### config.mk
export PLATFORM = ihp-sg13g2
export DESIGN_NAME = bram_stream_reader_flat
export DESIGN_NICKNAME = d
export VERILOG_FILES = /design/src/rtl/bram_pkg.sv /design/src/rtl/bram_stream_reader_if.sv /design/src/rtl/stream_skid_buffer.sv /design/src/rtl/bram_stream_reader.sv /design/src/flat_wrapper.sv
export SDC_FILE = /design/constraint.sdc
export NUM_CORES = 1
export LEC_CHECK = 0
export BUFFER_PORTS_ARGS = -buffer_cell sg13g2_buf_2
export CORE_MARGIN = 17
export CORE_UTILIZATION = 56
export CTS_CLUSTER_DIAMETER = 120
export DETAILED_ROUTE_END_ITERATION = 6
export GPL_ROUTABILITY_DRIVEN = 0
export PLACE_DENSITY = 0.79
export SETUP_SLACK_MARGIN = 0.02
export SLEW_MARGIN = 20
export SYNTH_ARGS = -nofsm -noshare
export SYNTH_HDL_FRONTEND = slang
export SYNTH_SLANG_ARGS = --single-unit
### constraint.sdc
create_clock -name clock -period 1.6 [get_ports clock]
set_input_delay 0.4 -clock clock [delete_from_list [all_inputs] [get_ports clock]]
set_output_delay 0.4 -clock clock [all_outputs]
set_load 0.05 [all_outputs]
### src/rtl/bram_pkg.sv
// bram_pkg: FSM state encodings and BRAM read latency shared by bram_stream_reader
package bram_pkg;
  typedef enum logic [1:0] {IDLE, READ, DRAIN, DONE} state_t;
  localparam int RD_LAT = 1;
endpackage

### src/rtl/bram_stream_reader_if.sv
// bram_stream_reader_if: BRAM read port plus output stream bundle
//   ram_enable/write_enable/address -> BRAM, ram_data <- BRAM
//   out_data/out_valid(/out_last) -> consumer, out_ready <- consumer
//   out_last exists only when BRAM_STREAM_READER_LAST_EN is defined
interface bram_stream_reader_if #(parameter int RAM_WIDTH = 8, parameter int RAM_ADDR_BITS = 10);
  logic                     ram_enable;
  logic                     write_enable;
  logic [RAM_ADDR_BITS-1:0] address;
  logic [RAM_WIDTH-1:0]     ram_data;
  logic [RAM_WIDTH-1:0]     out_data;
  logic                     out_valid;
  logic                     out_ready;
`ifdef BRAM_STREAM_READER_LAST_EN
  logic                     out_last;
`endif
  modport master (
    output ram_enable, write_enable, address, out_data, out_valid,
`ifdef BRAM_STREAM_READER_LAST_EN
    output out_last,
`endif
    input  ram_data, out_ready
  );
  modport slave (
    input  ram_enable, write_enable, address, out_data, out_valid,
`ifdef BRAM_STREAM_READER_LAST_EN
    input  out_last,
`endif
    output ram_data, out_ready
  );
endinterface

### src/rtl/stream_skid_buffer.sv
// stream_skid_buffer: 2-entry valid/ready FIFO with occupancy output
//   in_valid/in_data: push (caller guarantees no overflow)
//   out_valid/out_data/out_ready: pop side, head held stable until popped
//   count: current occupancy 0..2
module stream_skid_buffer #(parameter int W = 8) (
  input  logic         clock,
  input  logic         reset_n,
  input  logic         in_valid,
  input  logic [W-1:0] in_data,
  output logic         out_valid,
  output logic [W-1:0] out_data,
  input  logic         out_ready,
  output logic [1:0]   count
);
  logic [W-1:0] mem_q [2];
  logic [W-1:0] mem_d [2];
  logic         rd_q, rd_d, wr_q, wr_d;
  logic [1:0]   cnt_q, cnt_d;
  logic         pop;
  always_comb begin
    pop = (cnt_q != 2'd0) && out_ready;
    mem_d = mem_q;
    mem_d[wr_q] = in_valid ? in_data : mem_q[wr_q];
    wr_d = wr_q ^ in_valid;
    rd_d = rd_q ^ pop;
    cnt_d = cnt_q + {1'b0, in_valid} - {1'b0, pop};
  end
  assign out_valid = cnt_q != 2'd0;
  assign out_data  = mem_q[rd_q];
  assign count     = cnt_q;
  always_ff @(posedge clock or negedge reset_n) begin
    if (!reset_n) begin
      mem_q <= '{default: '0};
      rd_q  <= 1'b0;
      wr_q  <= 1'b0;
      cnt_q <= 2'd0;
    end else begin
      mem_q <= mem_d;
      rd_q  <= rd_d;
      wr_q  <= wr_d;
      cnt_q <= cnt_d;
    end
  end
endmodule

### src/rtl/bram_stream_reader.sv
// bram_stream_reader: reads length words from a 1-cycle BRAM starting at start_addr and streams them out
//   clock, reset_n (async active-low); start/start_addr/length job request sampled in IDLE
//   busy high during READ/DRAIN, done 1-cycle pulse at completion
//   bus (master): BRAM read port and valid/ready output stream
//   BRAM_STREAM_READER_LAST_EN adds out_last on the final word
module bram_stream_reader
  import bram_pkg::*;
#(
  parameter int RAM_WIDTH     = 8,
  parameter int RAM_ADDR_BITS = 10
) (
  input  logic                     clock,
  input  logic                     reset_n,
  input  logic                     start,
  input  logic [RAM_ADDR_BITS-1:0] start_addr,
  input  logic [RAM_ADDR_BITS:0]   length,
  output logic                     busy,
  output logic                     done,
  bram_stream_reader_if.master     bus
);
  state_t                   state_q, state_d;
  logic [RAM_ADDR_BITS-1:0] addr_q, addr_d;
  logic [RAM_ADDR_BITS:0]   rem_q, rem_d;
  logic [RD_LAT-1:0]        fl_q, fl_d;
  logic [1:0]               occ;
  logic                     ov, pop, issue;
  logic [RAM_WIDTH-1:0]     od;
  stream_skid_buffer #(.W(RAM_WIDTH)) u_buf (
    .clock     (clock),
    .reset_n   (reset_n),
    .in_valid  (fl_q[RD_LAT-1]),
    .in_data   (bus.ram_data),
    .out_valid (ov),
    .out_data  (od),
    .out_ready (bus.out_ready),
    .count     (occ)
  );
  always_comb begin
    pop = ov && bus.out_ready;
    // reads still in flight count against the 2-entry buffer; a pop frees a slot this cycle
    issue = (state_q == READ) && ((int'(occ) + $countones(fl_q) < 2) || pop);
    fl_d = RD_LAT'({fl_q, issue});
    state_d = state_q;
    addr_d = addr_q;
    rem_d = rem_q;
    case (state_q)
      IDLE: if (start) begin
        addr_d = start_addr;
        rem_d = length;
        state_d = (length == '0) ? DONE : READ;
      end
      READ: if (issue) begin
        addr_d = addr_q + 1'b1;
        rem_d = rem_q - 1'b1;
        state_d = (rem_q == (RAM_ADDR_BITS+1)'(1)) ? DRAIN : READ;
      end
      DRAIN: state_d = (fl_q == '0 && (occ == 2'd0 || (occ == 2'd1 && pop))) ? DONE : DRAIN;
      default: state_d = IDLE;
    endcase
  end
  always_ff @(posedge clock or negedge reset_n) begin
    if (!reset_n) begin
      state_q <= IDLE;
      addr_q  <= '0;
      rem_q   <= '0;
      fl_q    <= '0;
    end else begin
      state_q <= state_d;
      addr_q  <= addr_d;
      rem_q   <= rem_d;
      fl_q    <= fl_d;
    end
  end
  assign busy             = (state_q == READ) || (state_q == DRAIN);
  assign done             = state_q == DONE;
  assign bus.ram_enable   = issue;
  assign bus.write_enable = 1'b0;
  assign bus.address      = addr_q;
  assign bus.out_valid    = ov;
  assign bus.out_data     = od;
`ifdef BRAM_STREAM_READER_LAST_EN
  logic [RAM_ADDR_BITS:0] left_q, left_d;
  always_comb begin
    left_d = (state_q == IDLE && start) ? length : (pop ? left_q - 1'b1 : left_q);
  end
  always_ff @(posedge clock or negedge reset_n) begin
    if (!reset_n) left_q <= '0;
    else left_q <= left_d;
  end
  assign bus.out_last = ov && (left_q == (RAM_ADDR_BITS+1)'(1));
`endif
endmodule

### src/flat_wrapper.sv
// flat-port wrapper written by rule: the top's interface ports become plain ports
module bram_stream_reader_flat import bram_pkg::*;
#(
  parameter int RAM_WIDTH     = 8,
  parameter int RAM_ADDR_BITS = 10
)
  (clock, reset_n, start, start_addr, length, busy, done, bus_ram_enable, bus_write_enable, bus_address, bus_out_data, bus_out_valid, bus_ram_data, bus_out_ready);
  bram_stream_reader_if #(.RAM_WIDTH(RAM_WIDTH), .RAM_ADDR_BITS(RAM_ADDR_BITS)) bus_i ();
  input  logic clock;
  input  logic reset_n;
  input  logic start;
  input  logic [RAM_ADDR_BITS-1:0] start_addr;
  input  logic [RAM_ADDR_BITS:0] length;
  output logic busy;
  output logic done;
  output wire logic [$bits(bus_i.ram_enable)-1:0] bus_ram_enable;
  output wire logic [$bits(bus_i.write_enable)-1:0] bus_write_enable;
  output wire logic [$bits(bus_i.address)-1:0] bus_address;
  output wire logic [$bits(bus_i.out_data)-1:0] bus_out_data;
  output wire logic [$bits(bus_i.out_valid)-1:0] bus_out_valid;
  input wire logic [$bits(bus_i.ram_data)-1:0] bus_ram_data;
  input wire logic [$bits(bus_i.out_ready)-1:0] bus_out_ready;
  assign bus_ram_enable = bus_i.ram_enable;
  assign bus_write_enable = bus_i.write_enable;
  assign bus_address = bus_i.address;
  assign bus_out_data = bus_i.out_data;
  assign bus_out_valid = bus_i.out_valid;
  assign bus_i.ram_data = bus_ram_data;
  assign bus_i.out_ready = bus_out_ready;
  bram_stream_reader #(.RAM_WIDTH(RAM_WIDTH), .RAM_ADDR_BITS(RAM_ADDR_BITS)) u_core (.clock(clock), .reset_n(reset_n), .start(start), .start_addr(start_addr), .length(length), .busy(busy), .done(done), .bus(bus_i));
endmodule
==> results.yml, run 1 <==
setup_path:
  rr_startpoint: "u_core.u_buf.count[0]"
  rrSetupSlack_ps: 230
  critPathSlowestCell: "dfrbpq_1"
  critPathKind: "register to output pin"
  crit_required_ps: 1200
  cp-start-kind: "register"
  cp_max_fo: 5
  crit_path_end_kind: "output pin"
  cp-startpoint: "u_core.u_buf.count[0]"
  arrival_ps: 1070
  timing.critical_path.buf_inv: 1
  slowest_delay_ps: 220
  crit_path_cell_trace: "a21o_2 > a221oi_1 > and2_2 > buf_4"
  critical_path.top_delay_family: "compound AO/OA/AOI/OAI gates"
power:
  p_leak_nw: 191
  pwr_density_cell_nw_per_um2: 929
  sw_frac_of_total_pct: 34.9
  p_int_mw: 3.18
  combPwrFrac_pct: 39.6
  total_power_mw: 4.89
  ir_drop_v: 0.00851
  pwr-share-clk_pct: 9.5
  pwr-share-seq_pct: 50.9
  p_switching_mw: 1.71
clock_network:
  clkTransAtPathRegs_ps: 40
  htree_levels: 3
  clk_latency_ps: 230
  cts-root-buf: "buf_4"
  cts.path.max_buffers: 2
  clock_sinks: 44
  cts_made_buffers: 9
  cts_tree: "built"
job:
  cap_violations: 0
sta:
  report.final.slew_viol_count: 0
  slew_headroom_pct: 86.9
  setup_viol: 0
  fmaxAchievable_ghz: 0.681
  rsz0062_at_grt: "false"
  drv_fanout: 0
  timing.final.crit_share_pct: 91.8
  worstMarginPinSlew_ps: 329
  hold_viol: 0
  fin_skew_ps: 5.77
  tns_ps: 0
  finalCriticalPeriod_ps: 1470
die:
  rows: 23
  nWellTaps: 0
  initial_core_util_pct: 58.9
  die_y_um: 125
  boundaryPins: 56
  dieWidth_um: 125
  core-area_um2: 7890
  die_area_um2: 15700
cells_and_area:
  nNetsFinal: 383
  design_area_um2: 5260
  post-route-util_pct: 66.7
  syn_to_final_growth_pct: 13.2
  diodes: 0
  layout-drive-gt1-share_pct: 20.2
  stdcell_count: 352
global_route:
  grt_pass1_wl_mm: 14.7
  grt_max_degree: 9
  track_usage_pct: 8.27
  grt_pass1_vias: 2289
  grt_antenna_before_repair: 0
  overflow: 0
synthesis:
  yosysTopAreaCell: "dfrbpq_1"
  postSynthAreaPerCell_um2: 16.8
  ys.warnings.count: 1
  synth.most_common_cell: "dfrbpq_1"
  synth-seq-area-share_pct: 46.4
  synthCells: 276
  synth.distinct_cells: 35
  synth.area.top_cells: "dfrbpq_1 (46%), mux2_1 (9.8%), o21ai_1 (4.1%), a21o_1 (3.0%), nand4_1 (2.8%)"
  synth_top_area_share_pct: 46.4
  ys_ff_latch: 44
  syn-num-nets: 309
  netlist_top_cells_count: "dfrbpq_1 (44), mux2_1 (25), o21ai_1 (21)"
  syn_area_um2: 4650
  ys.flop_type: "dfrbpq_1"
place:
  dp.final_hpwl_mm: 7.19
  portBuffers: 54
  postPlaceCellArea_um2: 5100
  dp.cells: 338
min_path:
  hold_start: "u_core.u_buf.wr_q"
  hold_path.class: "register to register"
routing:
  wl_per_cell_um: 26.4
  routed_wl_mm: 9.28
  drtAntennaViolNets: 0
  drc: 0
  vias_per_cell: 6.58
  drt-initial-drc-count: 162
  routed-via-count: 2317
  first_pass_iters: 4
run_status:
  status: "finished, final reports clean"
final cells by class:
class,instances,area [um^2]
tie,1,7.26
clock buffer,9,131
timing repair buffer,82,702
sequential,44,2160
fill,405,2620
multi-input combinational,194,2150
clock inverter,4,21.8
inverter,18,99.8
layer usage:
layer / track usage [%] / wire length [um]
Metal5: 0 / 0
Metal4: 0.243 / 439
Metal3: 12.7 / 4090
Metal2: 21.2 / 4750
cells by family (layout without fill, tap and decap cells):
logic type / Yosys count / in the layout / synth area share (%)
AOI/OAI and AO/OA: 64 / 64 / 14.6
other: 1 / 1 / 0.156
and+or+nand+nor: 102 / 102 / 20.8
buffers and inverters: 37 / 113 / 7.34
muxes: 25 / 25 / 9.76
xor gates and xnor gates: 3 / 3 / 0.937
DFF: 44 / 44 / 46.4
sequential cells by signal (all words and copies together), names as in the netlist:
signal / count
u_core.rem_q: 11
u_core.u_buf.rd_q: 1
u_core.fl_q: 1
u_core.u_buf.mem_q: 16
u_core.u_buf.wr_q: 1
u_core.u_buf.count: 2
u_core.state_q: 2
u_core.bus.address: 10
worst paths after layout:
check / endpoint / cells past startpoint
max: bus_ram_enable / 4
max in group asynchronous: u_core.u_buf.mem_q[15] / 3
min: u_core.u_buf.wr_q / 1
min reg2reg: u_core.u_buf.wr_q / 1
max reg2reg: u_core.bus.address[2] / 7
min in group asynchronous: u_core.rem_q[1] / 1
power by group through the flow:
stage	Clock [mW]	Combinational [mW]	Sequential (mW)
finish	0.463	1.94	2.49
global route	0.521	2.09	2.54
CTS	0.472	1.94	2.49
detailed placement	0	1.93	2.51
global placement	0	1.89	2.49
floorplan	0	1.37	2.60
stage by stage:
stage | worst slack [ps] | hold WS [ps]
5_1_grt | 26.4 | 306
4_1_cts | 62.0 | 294
2_1_floorplan | 97.7 | 259
3_3_place_gp | 137 | 272
6_report | 131 | 290
3_5_place_dp | 76.1 | 279
layout by cell type, fill, tap and decap left out, drive strengths merged, types with 11 or more instances in the layout:
cell,netlist,layout
buf,19,91
dfrbpq,44,44
mux2,25,25
inv,18,22
o21ai,21,21
nor2,18,18
a21oi,16,16
nand2,14,14
nand4,12,12
a21o,12,12
nor2b,11,11
a22oi,11,11
nor3,11,11
timing repair:
item / 4_1_cts / 5_1_grt
endpoints found under the hold margin: 0 / 0
setup buffers: 0 / 1
hold buffers: 0 / 0
setup endpoints to repair: 0 / 1
gates resized for setup: 0 / 2
(Power assumes the default switching activity.)
==> run 2, diff against run 1 <==
==> constraint.sdc (replaced) <==
create_clock -name clock -period 1.6 [get_ports clock]
set_input_delay 0.4 -clock clock [delete_from_list [all_inputs] [get_ports clock]]
set_output_delay 0.4 -clock clock [all_outputs]
set_load 0.02 [all_outputs]
==> results.yml, run 2 (synthesized netlist as in run 1, its figures left out) <==
run_status:
  status: "finished, final reports clean"
setup_path:
  cp-start-kind: "register"
  crit_path_end_kind: "output pin"
  rrSetupSlack_ps: 150
  rr_worst_depth: 8
  critPathSlowestCell: "dfrbpq_1"
  crit_cells: 4
  cp_max_fo: 6
  crit_path_cell_trace: "a21o_2 > a221oi_1 > and2_2 > buf_2"
  arrival_ps: 1070
  crit_required_ps: 1200
  timing.critical_path.buf_inv: 1
  critPathKind: "register to output pin"
  slowest_delay_ps: 230
  critical_path.top_delay_family: "compound AO/OA/AOI/OAI gates"
die:
  dieWidth_um: 125
  nWellTaps: 0
  core-area_um2: 7890
  initial_core_util_pct: 58.9
  die_area_um2: 15700
  boundaryPins: 56
  rows: 23
  die_y_um: 125
clock_network:
  htree_levels: 3
  cts-root-buf: "buf_4"
  cts_made_buffers: 9
  clk_latency_ps: 220
  clock_sinks: 44
  cts_hold_buf: 0
  cts.path.max_buffers: 2
  clkTransAtPathRegs_ps: 40
  cts_tree: "built"
routing:
  drtAntennaViolNets: 0
  wl_per_cell_um: 25.5
  drc: 0
  vias_per_cell: 6.41
  routed_wl_mm: 8.99
  drt-initial-drc-count: 162
  first_pass_iters: 4
  routed-via-count: 2261
power:
  total_power_mw: 4.56
  pwr-share-seq_pct: 54.8
  pwr-share-clk_pct: 10.0
  ir_drop_v: 0.00691
  p_leak_nw: 190
  p_switching_mw: 1.38
  sw_frac_of_total_pct: 30.3
  combPwrFrac_pct: 35.2
  pwr_density_cell_nw_per_um2: 865
  p_int_mw: 3.17
global_route:
  use_metal3_pct: 12.4
  track_usage_pct: 8.22
  grt_pass1_wl_mm: 14.4
  grt_max_degree: 9
  overflow: 0
  use_metal2_pct: 21.2
  grt_pass1_vias: 2284
  grt_antenna_before_repair: 0
  grt_use_metal4_pct: 0.455
  busiest_layer: "Metal2"
min_path:
  worstHoldPathCells: 1
  hold_path.class: "register to register"
cells_and_area:
  nNetsFinal: 384
  diodes: 0
  largest_reg_flops: 16
  top_register: "u_core.u_buf.mem_q"
  design_area_um2: 5260
  syn_to_final_growth_pct: 13.2
  post-route-util_pct: 66.7
  mostFrequentLayoutCells: "buf_2 (55), dfrbpq_1 (44), buf_1 (28)"
  layout-drive-gt1-share_pct: 19.8
  layout_commonest_cell: "buf_2"
sta:
  timing.final.crit_share_pct: 91.8
  fin_skew_ps: 5.67
  fmaxAchievable_ghz: 0.681
  drv_fanout: 0
  rsz0062_at_grt: "false"
  setup_viol: 0
  report.final.slew_viol_count: 0
  fin_hold_ws_ps: 281
  worstMarginPinSlew_ps: 348
  finalCriticalPeriod_ps: 1470
  hold_viol: 0
  slew_headroom_pct: 86.1
  tns_ps: 0
place:
  postPlaceCellArea_um2: 5090
  portBuffers: 54
  dp.final_hpwl_mm: 7.05
job:
  cap_violations: 0
run 2: changes by cell type in the layout (fill, tap and decap cells not counted), sizes merged:
cell	previous run	this run
buf	91	92
run 2: power by group through the flow:
stage               clock [mW]  combinational, mW  sequential (mW)
floorplan                    0               1.17             2.48
global placement             0               1.56             2.49
detailed placement           0               1.59             2.51
CTS                      0.464               1.60             2.49
global route             0.519               1.76             2.55
finish                   0.457               1.60             2.50
run 2: path summary, 6_finish.rpt:
path                                        from                     end
max                        u_core.u_buf.count[1]          bus_ram_enable
min                            u_core.u_buf.wr_q       u_core.u_buf.wr_q
max reg2reg                u_core.u_buf.count[1]   u_core.bus.address[1]
min reg2reg                    u_core.u_buf.wr_q       u_core.u_buf.wr_q
max in group asynchronous                reset_n  u_core.u_buf.mem_q[12]
min in group asynchronous                reset_n   u_core.u_buf.count[0]
run 2: timing repair:
item                                   CTS  global route
resized for setup                        0             1
setup buffers                            0             2
setup endpoints to repair                0             1
endpoints found under the hold margin    0             0
run 2: per-layer routing:
layer | up-vias | part of all wire (%) | routed length, um
Metal5 | - | 0 | 0
Metal4 | 0 | 6.2 | 554
Metal3 | 74 | 45 | 4020
Metal2 | 1015 | 49 | 4420
Metal1 | 1172 | - | -
run 2: layout make-up:
cell class                 count  area [um^2]
multi-input combinational    194         2150
clock buffer                   9          131
timing repair buffer          83          702
inverter                      18         99.8
tie                            1         7.26
fill                         410         2620
clock inverter                 4         21.8
sequential                    44         2160
run 2: metrics by stage:
stage | std cells | setup WS (ps)
6_report | 353 | 131
5_1_grt | 353 | 33.4
4_1_cts | 351 | 90.0
3_5_place_dp | 338 | 81.3
3_3_place_gp | 338 | 126
2_1_floorplan | 276 | 181
==> run 3, diff against run 2 <==
--- a/config.mk
+++ b/config.mk
@@ -7,7 +7,7 @@
 export LEC_CHECK = 0
 export BUFFER_PORTS_ARGS = -buffer_cell sg13g2_buf_2
 export CORE_MARGIN = 17
-export CORE_UTILIZATION = 56
+export CORE_UTILIZATION = 55
 export CTS_CLUSTER_DIAMETER = 120
 export DETAILED_ROUTE_END_ITERATION = 6
 export GPL_ROUTABILITY_DRIVEN = 0
@@ -16,4 +16,5 @@
 export SLEW_MARGIN = 20
 export SYNTH_ARGS = -nofsm -noshare
 export SYNTH_HDL_FRONTEND = slang
+export SYNTH_HIERARCHICAL = 1
 export SYNTH_SLANG_ARGS = --single-unit
==> results.yml, run 3 <==
run_status:
  status: "finished, final reports clean"
cells_and_area:
  syn_to_final_growth_pct: 16.9
  post-route-util_pct: 68.8
  largest_reg_flops: 16
  regArea_um2: 2160
  top_register: "u_core/u_buf/mem_q"
  multiInputGateArea_um2: 1990
  mostFrequentLayoutCells: "buf_2 (55), dfrbpq_1 (43), o21ai_1 (27)"
  diodes: 0
  design_area_um2: 5050
  layout-drive-gt1-share_pct: 22.2
  nNetsFinal: 364
  layout_commonest_cell: "buf_2"
  fillCellCount: 371
sta:
  fin_hold_ws_ps: 289
  report.final.slew_viol_count: 0
  slew_headroom_pct: 87.1
  tns_ps: 0
  finalCriticalPeriod_ps: 1500
  rsz0062_at_grt: "true"
  drv_fanout: 0
  fmaxAchievable_ghz: 0.666
  fin_skew_ps: 2.80
  setup_viol: 0
  timing.final.crit_share_pct: 93.8
  hold_viol: 0
  worstMarginPinSlew_ps: 325
die:
  nWellTaps: 0
  initial_core_util_pct: 58.8
  core-area_um2: 7340
  die_area_um2: 15000
  dieWidth_um: 123
  boundaryPins: 56
  rows: 22
  die_y_um: 123
min_path:
  min_to: "u_core/u_buf/rd_q"
  hold_path.class: "register to register"
  hold_start: "u_core/u_buf/rd_q"
  worstHoldPathCells: 1
setup_path:
  arrival_ps: 1100
  slowest_delay_ps: 230
  crit_required_ps: 1200
  rr_startpoint: "u_core/u_buf/count[1]"
  crit_cells: 5
  rrSetupSlack_ps: 230
  rr_worst_depth: 7
  cp-start-kind: "register"
  crit_path_end_kind: "output pin"
  critPathSlowestCell: "dfrbpq_1"
  crit_path_cell_trace: "or2_1 > a21o_1 > nand2_1 > inv_1 > buf_2"
  timing.critical_path.buf_inv: 2
  rr_endpoint: "u_core/rem_q[2]"
  critPathKind: "register to output pin"
  critical_path.top_delay_family: "buffers and inverters"
  cp_max_fo: 5
routing:
  drtAntennaViolNets: 0
  wl_metal2_mm: 4.28
  wl_metal3_mm: 3.96
  drc: 0
  wl_metal4_um: 219
  routed-via-count: 2146
  drt-initial-drc-count: 116
  routed_wl_mm: 8.46
  first_pass_iters: 4
  vias_per_cell: 6.44
  wl_per_cell_um: 25.4
synthesis:
  yosysTopAreaCell: "dfrbpq_1"
  ys.warnings.count: 5
  ys_ff_latch: 44
  syn_area_um2: 4320
  netlist_top_cells_count: "dfrbpq_1 (44), o21ai_1 (27), a21oi_1 (24), mux2_1 (24), nand2_1 (17)"
  synth.most_common_cell: "dfrbpq_1"
  synth.distinct_cells: 34
  synth-seq-area-share_pct: 49.9
  synthCells: 253
  synth_top_area_share_pct: 49.9
  ys.flop_type: "dfrbpq_1"
  postSynthAreaPerCell_um2: 17.1
  syn-num-nets: 286
  synth.area.top_cells: "dfrbpq_1 (50%), mux2_1 (10%), o21ai_1 (5.7%), a21oi_1 (5.0%), nand3_1 (2.9%)"
clock_network:
  htree_levels: 3
  cts_made_buffers: 9
  clock_sinks: 44
  cts.path.max_buffers: 2
  clk_latency_ps: 230
  cts_hold_buf: 0
  clkTransAtPathRegs_ps: 40
  cts-root-buf: "buf_4"
  cts_tree: "built"
global_route:
  grt_antenna_before_repair: 0
  grt_pass1_vias: 2209
  grt_max_degree: 9
  overflow: 0
  track_usage_pct: 7.85
  grt_pass1_wl_mm: 13.7
place:
  dp.final_hpwl_mm: 6.59
  postPlaceCellArea_um2: 4870
  portBuffers: 54
power:
  pwr_density_cell_nw_per_um2: 878
  p_leak_nw: 170
  ir_drop_v: 0.00596
  total_power_mw: 4.44
job:
  cap_violations: 0
-- run 3: changes by cell type in the layout (fill, tap and decap cells not counted), sizes merged, moves of 5 or more --
cell   previous run  this run
nor2b            11         3
a21o             12         5
a21oi            16        26
nor3             11         6
inv              22        16
o21ai            21        27
nand3             7        14
nand4            12         5
-- run 3: layout make-up --
class	count	area share (%)
Inverter	12	1.44
Clock buffer	9	2.59
Tie cell	1	0.144
Timing Repair Buffer	79	13.3
Sequential cell	44	42.7
Clock inverter	4	0.431
Multi-Input combinational cell	184	39.4
-- run 3: worst max path at each step --
| stage | from | end | slack, ps |
|---|---|---|---|
| global placement | bus_out_ready | u_core/rem_q[2] | 230 |
| finish | u_core/u_buf/count[0] | bus_ram_enable | 100 |
| detailed placement | bus_out_ready | u_core/rem_q[5] | 200 |
| floorplan | u_core/u_buf/count[1] | bus_ram_enable | 370 |
| global route | u_core/u_buf/count[0] | bus_ram_enable | 8 |
| CTS | u_core/u_buf/count[1] | bus_ram_enable | 50 |
-- run 3: cells by family (layout without fill, tap and decap cells) --
| family | after synthesis | after routing | synth area share [%] |
|---|---|---|---|
| flip-flops | 44 | 44 | 49.9 |
| buffers and inverters | 24 | 104 | 4.03 |
| multiplexers | 24 | 24 | 10.1 |
| AO/OA/AOI/OAI | 68 | 68 | 15.6 |
| AND/OR/NAND/NOR | 89 | 89 | 19.2 |
| other | 1 | 1 | 0.168 |
| XOR/XNOR | 3 | 3 | 1.01 |
-- run 3: report_power, final --
part           switching [mW]  total [mW]  internal [mW]
Combinational           0.792        1.52          0.725
Sequential              0.278        2.47           2.19
Clock                   0.238       0.452          0.214
Total                    1.31        4.44           3.13
-- run 3: repair_timing --
action / 4_1_cts / 5_1_grt
endpoints found under the setup margin: 0 / 2
resized for setup: 0 / 2
setup buffers: 0 / 3
-- run 3: through the flow --
| stage | cells | setup WS, ps |
|---|---|---|
| final | 333 | 99.5 |
| after global routing | 333 | 7.90 |
| after CTS | 330 | 47.6 |
| after detailed placement | 317 | 199 |
| after global placement | 317 | 229 |
| after floorplan | 253 | 367 |
-- run 3: layer usage --
| layer | global-route usage [%] | up-vias | share of wire (%) |
|---|---|---|---|
| Metal3 | 12.7 | 47 | 47 |
| Metal5 | 0 | - | 0 |
| Metal2 | 19.5 | 990 | 51 |
| Metal4 | 0.0307 | 0 | 2.6 |
| Metal1 | - | 1109 | - |
